**src/rtl/rd_master.sv**
```systemverilog
// rd_master -- Avalon-MM pipelined read master with credit-bounded response buffer.
//
// Pops word addresses from a show-ahead address FIFO, issues pipelined
// reads to the memory bridge, and streams the returned words in issue order
// over a valid/ready interface. The number of pending reads (in flight,
// buffered, or currently being requested) never exceeds RSP_DEPTH, so the
// response buffer cannot overflow.
//
// Optional feature macro: RD_MASTER_STATS_EN adds stats_clear, words_cnt and
// stall_cnt (saturating delivered-word and waitrequest-stall counters).
//
// Ports:
//   clk, reset            clock, synchronous active-low reset
//   enable                permits issuing new reads
//   fifo_empty, fifo_out  address FIFO status and head word address
//   fifo_rdreq            FIFO pop strobe (same cycle as the fetch)
//   avm_*                 Avalon-MM read master
//   out_data/valid/ready  response stream
//   busy                  requests pending, in flight or buffered
//   stats_clear, words_cnt, stall_cnt   (RD_MASTER_STATS_EN only)
module rd_master #(
  parameter int RSP_DEPTH = 4
) (
  input  logic        clk,
  input  logic        reset,
  input  logic        enable,
  input  logic        fifo_empty,
  input  logic [31:0] fifo_out,
  output logic        fifo_rdreq,
  output logic [31:0] avm_address,
  output logic        avm_read,
  input  logic        avm_waitrequest,
  input  logic [31:0] avm_readdata,
  input  logic        avm_readdatavalid,
  output logic [31:0] out_data,
  output logic        out_valid,
  input  logic        out_ready,
  output logic        busy
`ifdef RD_MASTER_STATS_EN
  ,
  input  logic        stats_clear,
  output logic [31:0] words_cnt,
  output logic [31:0] stall_cnt
`endif
);

  localparam int AW = $clog2(RSP_DEPTH);
  localparam int CW = $clog2(RSP_DEPTH) + 1;
  localparam logic [CW-1:0] DEPTH_C = CW'(RSP_DEPTH);
  localparam logic [CW-1:0] ONE_C   = CW'(1);

  typedef enum logic {IDLE, REQ} state_t;

  state_t          state;
  logic [CW-1:0]   inflight;
  logic [CW-1:0]   occ;
  logic [AW-1:0]   wr_ptr;
  logic [AW-1:0]   rd_ptr;
  logic [31:0]     mem [RSP_DEPTH];

  logic [CW:0]     pending;
  logic            fetch_ok;
  logic            accept;
  logic            fetch;
  logic            pop;
  logic            rsp_wr;

  // Credit check uses registered counts only, so out_ready never reaches
  // fetch/avm_read combinationally; a pop frees its credit next cycle.
  // In REQ the outstanding request already holds one credit, which carries
  // over to in-flight on accept, so the same comparison covers back-to-back.
  assign pending  = {1'b0, inflight} + {1'b0, occ} + {{CW{1'b0}}, (state == REQ)};
  assign fetch_ok = enable && !fifo_empty && (pending < {1'b0, DEPTH_C});
  assign accept   = (state == REQ) && !avm_waitrequest;
  assign fetch    = reset && fetch_ok && ((state == IDLE) || accept);

  assign fifo_rdreq = fetch;

  assign out_valid = (occ != '0);
  assign out_data  = out_valid ? mem[rd_ptr] : '0;
  assign pop       = out_valid && out_ready;

  // Stray readdatavalid (nothing in flight, e.g. after reset) is dropped;
  // the full-and-no-pop guard only protects against a misbehaving slave.
  assign rsp_wr = avm_readdatavalid && (inflight != '0) && ((occ != DEPTH_C) || pop);

  assign busy = (state == REQ) || (inflight != '0) || (occ != '0);

  // Request stage: FSM with registered avm_read/avm_address
  always_ff @(posedge clk) begin
    if (!reset) begin
      state       <= IDLE;
      avm_read    <= 1'b0;
      avm_address <= '0;
    end else begin
      case (state)
        IDLE: begin
          if (fetch) begin
            avm_address <= fifo_out & 32'hFFFF_FFFC;
            avm_read    <= 1'b1;
            state       <= REQ;
          end
        end
        REQ: begin
          if (accept) begin
            if (fetch) begin
              avm_address <= fifo_out & 32'hFFFF_FFFC;
            end else begin
              avm_read <= 1'b0;
              state    <= IDLE;
            end
          end
        end
        default: begin
          state    <= IDLE;
          avm_read <= 1'b0;
        end
      endcase
    end
  end

  // Response stage: credit counters and buffer pointers
  always_ff @(posedge clk) begin
    if (!reset) begin
      inflight <= '0;
      occ      <= '0;
      wr_ptr   <= '0;
      rd_ptr   <= '0;
    end else begin
      case ({accept, rsp_wr})
        2'b10:   inflight <= inflight + ONE_C;
        2'b01:   inflight <= inflight - ONE_C;
        default: inflight <= inflight;
      endcase
      case ({rsp_wr, pop})
        2'b10:   occ <= occ + ONE_C;
        2'b01:   occ <= occ - ONE_C;
        default: occ <= occ;
      endcase
      if (rsp_wr) wr_ptr <= wr_ptr + AW'(1);
      if (pop)    rd_ptr <= rd_ptr + AW'(1);
    end
  end

  // Buffer storage carries data only; validity comes from occ.
  always_ff @(posedge clk) begin
    if (rsp_wr) mem[wr_ptr] <= avm_readdata;
  end

`ifdef RD_MASTER_STATS_EN
  function automatic logic [31:0] sat_inc(input logic [31:0] v);
    return (v == 32'hFFFF_FFFF) ? v : v + 32'd1;
  endfunction

  always_ff @(posedge clk) begin
    if (!reset) begin
      words_cnt <= '0;
      stall_cnt <= '0;
    end else if (stats_clear) begin
      words_cnt <= '0;
      stall_cnt <= '0;
    end else begin
      if (pop)                         words_cnt <= sat_inc(words_cnt);
      if (avm_read && avm_waitrequest) stall_cnt <= sat_inc(stall_cnt);
    end
  end
`endif

endmodule

```
**config.mk**
```make
export PLATFORM = ihp-sg13g2
export DESIGN_NAME = rd_master
export DESIGN_NICKNAME = d
export VERILOG_FILES = /design/src/rtl/rd_master.sv
export SDC_FILE = /design/constraint.sdc
export NUM_CORES = 1
export LEC_CHECK = 0
export ABC_AREA = 1
export BUFFER_PORTS_ARGS = -buffer_cell sg13g2_buf_1
export CORE_MARGIN = 35
export CORE_UTILIZATION = 35
export DETAILED_ROUTE_END_ITERATION = 8
export REMOVE_ABC_BUFFERS = 1
export SYNTH_ARGS = -nofsm -noshare
export SYNTH_HDL_FRONTEND = slang
export SYNTH_SLANG_ARGS = --single-unit
```
**constraint.sdc**
```tcl
create_clock -name clk -period 1.6 [get_ports clk]
set_input_delay 0.32 -clock clk [delete_from_list [all_inputs] [get_ports clk]]
set_output_delay 0.32 -clock clk [all_outputs]
set_load 0.1 [all_outputs]
```
---- Word-level counts from Yosys, hierarchy flattened ----
Memory sizes are Yosys's and may differ from the RTL's. A register that Yosys moved wholly into a read port is not among the register bits.
Index checks and enable logic that the tools add are counted.
storage, ports and cells
  flip-flop bits (word level) ............. 44
  RAM bits ................................ 128
  bits of input ports ..................... 71
  output and inout port bits .............. 68
  word-level logic and storage cells ...... 62
  memories ................................ 1
memory list
  name  words  width  read ports  clocked after Yosys merged registers in  wr ports  line  source
  mem   4      32     1           1                                        1         59    logic [31:0] mem [RSP_DEPTH];
operators by class
  add/subtract/negate cells ............... 8
  order comparisons ....................... 1
  equality and inequality tests ........... 8
  muxes and demuxes ....................... 17
  bitwise gates (word level) .............. 1
  reductions and logical operators ........ 19
operators by type and width
  cell                   count
  $mux W32               3
  $pmux W32 S2           1
  $pmux W3 S2            2
  $logic_and A1 B1 Y1    8
  $mux W1                7
  $add A3 B1 Y3 const B  2
  $reduce_bool A3 Y1     2
  $sub A3 B1 Y3 const B  2
  $add A2 B1 Y2 const B  2
  $add A3 B3 Y4          1
  $add A4 B1 Y4          1
  $eq A2 B1 Y1 const B   2
  $eq A2 B2 Y1 const B   2
  $logic_or A1 B1 Y1     4
  $lt A4 B3 Y1 const B   1
  $mux W2                2
  $ne A2 B2 Y1 const B   2
  $pmux W1 S2            2
  $reduce_bool A2 Y1     2
  $ne A3 B3 Y1 const B   1
  $reduce_and A3 Y1      1
  $logic_not A1 Y1       2
  $ne A2 B1 Y1 const B   1
  $not A1 Y1             1

---- Longest topological paths before layout ----
Gate-level depths: netlist of run 1.
  depth after elaboration ................. 9
  depth in mapped cells ................... 10
  mapped depth without buffers ............ 8

---- Worst setup path before layout of run 1 ----
OpenSTA, ideal clock, no wires.
  kind .................................... flip-flop to output port
  start ................................... reg occ[1]
  end ..................................... out busy
  arrival time ............................ 1880 ps
  required time ........................... 1280 ps
  path slack .............................. -600 ps
  stages on the path, launching flop included .. 5
  path buffers ............................ 0
  path through ............................ dfrbpq_1 -> nor2_2 -> nand2_1 -> inv_1 -> nand4_1
on the way
  word-level cells in the longest chain between the ends .. 2
ends and longest elaborated chain
  element                   line  source
  start: declaration        56    logic [CW-1:0] occ;
  start signal: assignment  136   2'b10: occ <= occ + ONE_C;
  start signal: assignment  137   2'b01: occ <= occ - ONE_C;
  $reduce_bool A3 Y1        -
  net out_valid             36    output logic out_valid,
  $logic_or A1 B1 Y1        87    assign busy = (state == REQ) || (inflight != '0) || (occ != '0);
  end: declaration          38    output logic busy
The timed path passes the listed nets, and every way through them passes these cells.

==> flow_summary.ini, run 1 <==
[run_status]
status = finished, violations left
violations = fanout limit

[die]
num_io_pins = 139
dieHeight_um = 279
coreArea_sq_um = 42500
die_w_um = 279
start_util = 0.358
rows = 54
die_area_sq_um = 77600
nWellTaps = 0

[global_routing]
grt_overflow_total = 0
grt_pass1_vias = 7259
gr-usage-metal4 = 0.000110
use_metal3 = 0.0947
track_usage = 0.0540
use_metal2 = 0.124
grt_max_degree = 17
grt-busiest-layer = Metal2
grt_antenna_before_repair = 0
grt_pass1_wl_um = 48400

[yosys]
synth_cell_types = 26
yosys.area.top_type_share = 0.553
yosysMostFrequentCell = dfrbpq_1
synth_area_sq_um = 15200
synth-seq-cells = 172
synthesis.instances = 937
synth_top_area_cell = dfrbpq_1
ys_warn_count = 1
synthTopCellsByArea = dfrbpq_1 55%, o21ai_1 9.8%, nand2_1 7.2%, a21oi_1 4.2%, nand2b_1 3.9%
synth_commonest_cells = 172 x dfrbpq_1, 165 x o21ai_1, 151 x nand2_1
synth_ff_type = dfrbpq_1
ys_seq_area_frac = 0.553
syn_avg_cell_area_sq_um = 16.3

[setup_path]
arrival_ns = 1.26
crit_chain = inv_4 > buf_16 > buf_16 > buf_8 > nand2b_1 > nand3_1 > a21oi_2 > buf_8
required_ns = 1.28
cp-end-kind = output port
critPathLaunchType = register
crit_type = reg2out
cp_slowest_cell = dfrbpq_2
critPathMaxStageDelay_ns = 0.22
cp_max_fo = 8

[clocking]
cts_root_buffer = buf_8
cts_sinks = 172
cts.clk_slew.worst_paths_ns = 0.03
h-tree-depth = 5
cts_made_buffers = 49
cts_tree = done
insertion_delay_ns = 0.38
cts_buffer_depth = 3

[place]
place_congestion = 0.570
dpl.hpwl_um = 24800
dpl_worst_slack_ns = 0.0710
io_buffers = 134
dpl-instance-area_sq_um = 17900

[timing]
tightest_slew_ns = 0.459
hold_slack_ns = 0.136
drv_fanout = 1
setup_viol = 0
worst_clock_skew_ns = 0.0112
rsz0062_at_grt = yes
hold_viol = 0
max_freq_mhz = 634
worst_slack_ns = 0.0217
finalCritPeriodShare = 0.986
period_needed_ns = 1.58
final.setup.tns_ns = 0
report.final.slew_viol_count = 0
slew-limit-headroom = 0.817

[drt]
first_pass_iters = 4
detail-route-antenna-nets = 0
wl_metal2_um = 16300
drtIter0Drc = 167
drc = 0
vias_per_cell = 5.00
drt-total-wl_um = 31700
post_drt_wl_per_cell_um = 23.3
wl_metal4_um = 173
num_vias = 6793
wl_metal3_um = 15200

[layout]
utilization = 0.482
post-route-cell-area_sq_um = 20500
area.growth.synth_to_final_pct = 34.6
diodes = 0
drive_above_1_share = 0.154
fin_nets = 1419

[min_path]
hold_class = in2reg

[run]
drv_cap = 0

[pwr]
vdd_drop_max_uv = 24300
p_leak_nw = 1510
power_density_nw_per_um2 = 946
==> metrics by stage <==
stage | instances | power, W
2_1_floorplan | 1044 | 0.0119
3_3_place_gp | 1288 | 0.0141
3_5_place_dp | 1288 | 0.0142
4_1_cts | 1354 | 0.0193
5_1_grt | 1358 | 0.0203
6_report | 1358 | 0.0194
==> registers in the layout, summed over array words and instances, names as in the netlist, named ones only <==
signal	flops
occ	3
rd_ptr	2
mem	128
avm_address	30
wr_ptr	2
inflight	3
state	1
avm_read	1
==> cell type report <==
cell class,instances,area (sq um)
Tie cell,174,1260
Clock inverter,12,65.3
Clock buffer,49,1500
Timing Repair Buffer,253,3270
Sequential cell,172,8430
Inverter,81,455
Fill cell,2501,22000
Multi-Input combinational cell,617,5520
==> power breakdown <==
part           switching [W]  internal [W]  total, W
Sequential          0.000379       0.00754   0.00792
Clock                0.00139       0.00299   0.00438
Combinational        0.00434       0.00275   0.00710
==> layer usage <==
layer	share of wire	up-vias
Metal1	-	3846
Metal2	0.51	2914
Metal3	0.48	33
Metal4	0.0055	0
Metal5	0	-
==> cells by family after synthesis <==
| kind of cell | share of synthesized area |
|---|---|
| other cells | 0.000953 |
| flops | 0.553 |
| simple gates | 0.200 |
| compound gates | 0.141 |
| buf+inv | 0.101 |
| xor+xnor | 0.00286 |
==> worst max-delay path, delay by kind of cell, from the launching register on <==
kind,cells,cell delay [ns]
AOI/OAI and AO/OA,1,0.10
and+or+nand+nor,2,0.14
DFF,1,0.22
buffers and inverters,5,0.42
==> repair_timing <==
action                     4_1_cts  5_1_grt
pin swaps                       22       25
hold buffers                     0        0
gates resized for setup        114       25
setup endpoints to repair       33       33
setup buffers                    5        4
==> final timing paths <==
path | start | to | slack (ns) | cells after the start
max | register | out_data[26] | 0.02 | 8
min | fifo_out[26] | avm_address[26] | 0.14 | 3
max reg2reg | occ[1] | mem[1][10] | 0.28 | 9
min reg2reg | mem[2][14] | mem[2][14] | 0.28 | 2
==> placed cells by master (no fill, tap or decap), types with 13 or more instances in the layout <==
master | netlist | final
buf_4 | 1 | 13
nand3_1 | 36 | 36
nor3_1 | 34 | 34
buf_16 | 8 | 31
nor2_1 | 73 | 73
buf_1 | 26 | 163
o21ai_1 | 165 | 165
a21oi_1 | 71 | 21
nand2_1 | 151 | 150
nand2b_1 | 66 | 66
a21oi_2 | 1 | 51
tiehi | 1 | 172
buf_2 | 12 | 17
buf_8 | 18 | 78
inv_1 | 78 | 87
dfrbpq_1 | 172 | 170
(Power assumes the default switching activity.)
==> run 2: changes to the inputs <==
- PLACE_DENSITY: unset -> 0.65
- SETUP_SLACK_MARGIN: unset -> 0.4
==> flow_summary.ini, run 2 (synthesis gave the netlist of run 1 again) <==
[pwr]
swShare = 0.312
power.share.clock = 0.215
power_switching_w = 0.00636
pwr-share-seq = 0.389
vdd_drop_max_uv = 22700
pwr-share-comb = 0.396
power_density_nw_per_um2 = 910
p_int_w = 0.0140
p_leak_nw = 1450

[drt]
drt-total-wl_um = 33200
detail-route-antenna-nets = 0
drc = 0
num_vias = 7049
drtIter0Drc = 197
post_drt_wl_per_cell_um = 23.8
vias_per_cell = 5.06
first_pass_iters = 4

[global_routing]
track_usage = 0.0548
grt_pass1_vias = 7319
grt_antenna_before_repair = 0
grt_pass1_wl_um = 49100
grt_max_degree = 17
grt_overflow_total = 0

[clocking]
cts.clk_slew.worst_paths_ns = 0.03
cts_tree = done
insertion_delay_ns = 0.37
h-tree-depth = 5
cts_root_buffer = buf_8
cts_buffer_depth = 3
cts_sinks = 172
cts_made_buffers = 49

[setup_path]
r2r_start = inflight[1]
cp-end-kind = output port
critPathLaunchType = register
rrSetupSlack_ns = 0.22
crit_type = reg2out
r2r_end = inflight[1]
rr_worst_depth = 15
cp_max_fo = 7
required_ns = 1.28
arrival_ns = 1.28

[layout]
drive_above_1_share = 0.230
largest_register = mem
final_common_cell = tiehi
largest_reg_flops = 128
diodes = 0
fin_nets = 1454
top_regs = mem (128), avm_address (30)
nFillCells = 2345
layout_common_cells = 172 x tiehi, 168 x dfrbpq_1, 165 x o21ai_1
utilization = 0.528
area.growth.synth_to_final_pct = 47.3

[die]
die_w_um = 279
num_io_pins = 139
coreArea_sq_um = 42500
dieHeight_um = 279
rows = 54
die_area_sq_um = 77600
nWellTaps = 0
start_util = 0.358

[timing]
setup_viol = 0
period_needed_ns = 1.60
hold_viol = 0
final.setup.tns_ns = 0
rsz0062_at_grt = yes
worst_clock_skew_ns = 0.00856
report.final.slew_viol_count = 0
slew-limit-headroom = 0.907
finalCritPeriodShare = 1.00
drv_fanout = 1
tightest_slew_ns = 0.234
max_freq_mhz = 625

[min_path]
hold_class = in2reg
whs_endpoint = avm_address[24]
min_from = fifo_out[24]
min_path_cells = 3

[run_status]
status = finished, violations left
violations = fanout limit

[place]
io_buffers = 134
place_congestion = 0.570
dpl.hpwl_um = 24800

[run]
drv_cap = 0
run 2: changes by cell type in the layout (fill, tap and decap cells not counted), moves of 9 or more:
cell | before | now
buf_1 | 163 | 114
buf_16 | 31 | 59
buf_2 | 17 | 49
buf_8 | 78 | 104
nand2_1 | 150 | 138
nand2_2 | 7 | 19
nor3_1 | 34 | 25
nor3_2 | 0 | 9
run 2: layer usage:
layer	track usage	up-vias	wire, um
Metal1	-	3924	-
Metal2	0.127	3060	17400
Metal3	0.0951	63	15400
Metal4	0	2	426
Metal5	0	-	7
run 2: repair_timing:
item | CTS | global route
endpoints found under the setup margin | 178 | 185
pin swaps | 40 | 40
hold buffers | 0 | 0
gates resized for setup | 207 | 155
setup buffers | 16 | 28
run 2: stage by stage:
stage | worst slack [ns] | instance area [sq um] | total power [W] | cells | hold slack, ns
2_1_floorplan | -1.12 | 15400 | 0.0119 | 1044 | 0.266
3_3_place_gp | 0.0923 | 17900 | 0.0141 | 1288 | 0.275
3_5_place_dp | 0.0710 | 17900 | 0.0142 | 1288 | 0.279
4_1_cts | -0.0115 | 20700 | 0.0197 | 1365 | 0.112
5_1_grt | -0.0961 | 22400 | 0.0213 | 1393 | 0.117
6_report | 0.0000837 | 22400 | 0.0204 | 1393 | 0.137
run 2: worst max-delay path, stage by stage, from the launching register on:
cell      delay [ns]
dfrbpq_2        0.22
inv_4           0.06
buf_16          0.09
buf_16          0.08
buf_16          0.07
a21oi_2         0.06
o21ai_1         0.08
a21oi_2         0.11
buf_8           0.13
run 2: power groups by stage:
stage | Sequential, W | Clock (W) | Combinational [W]
final | 0.00794 | 0.00439 | 0.00808
after global routing | 0.00803 | 0.00465 | 0.00861
after global placement | 0.00794 | 0 | 0.00618
after detailed placement | 0.00797 | 0 | 0.00624
after floorplan | 0.00822 | 0 | 0.00366
after CTS | 0.00793 | 0.00445 | 0.00736
run 2: layout make-up:
type                       instances  area [sq um]  area share
inverter                          81           463      0.0206
timing repair buffer             288          5060       0.225
sequential                       172          8430       0.376
clock buffer                      49          1500      0.0670
clock inverter                    12          65.3     0.00291
multi-input combinational        617          5650       0.252
tie                              174          1260      0.0563
run 2: worst max-delay path by stage:
stage | slack [ns] | end | startpoint
4_1_cts | -0.01 | out_data[13] | register
2_1_floorplan | -1.12 | busy | occ[1]
3_3_place_gp | 0.09 | out_data[3] | register
6_report | 0.00008 | out_data[7] | register
3_5_place_dp | 0.07 | out_data[20] | register
5_1_grt | -0.1 | out_data[7] | register
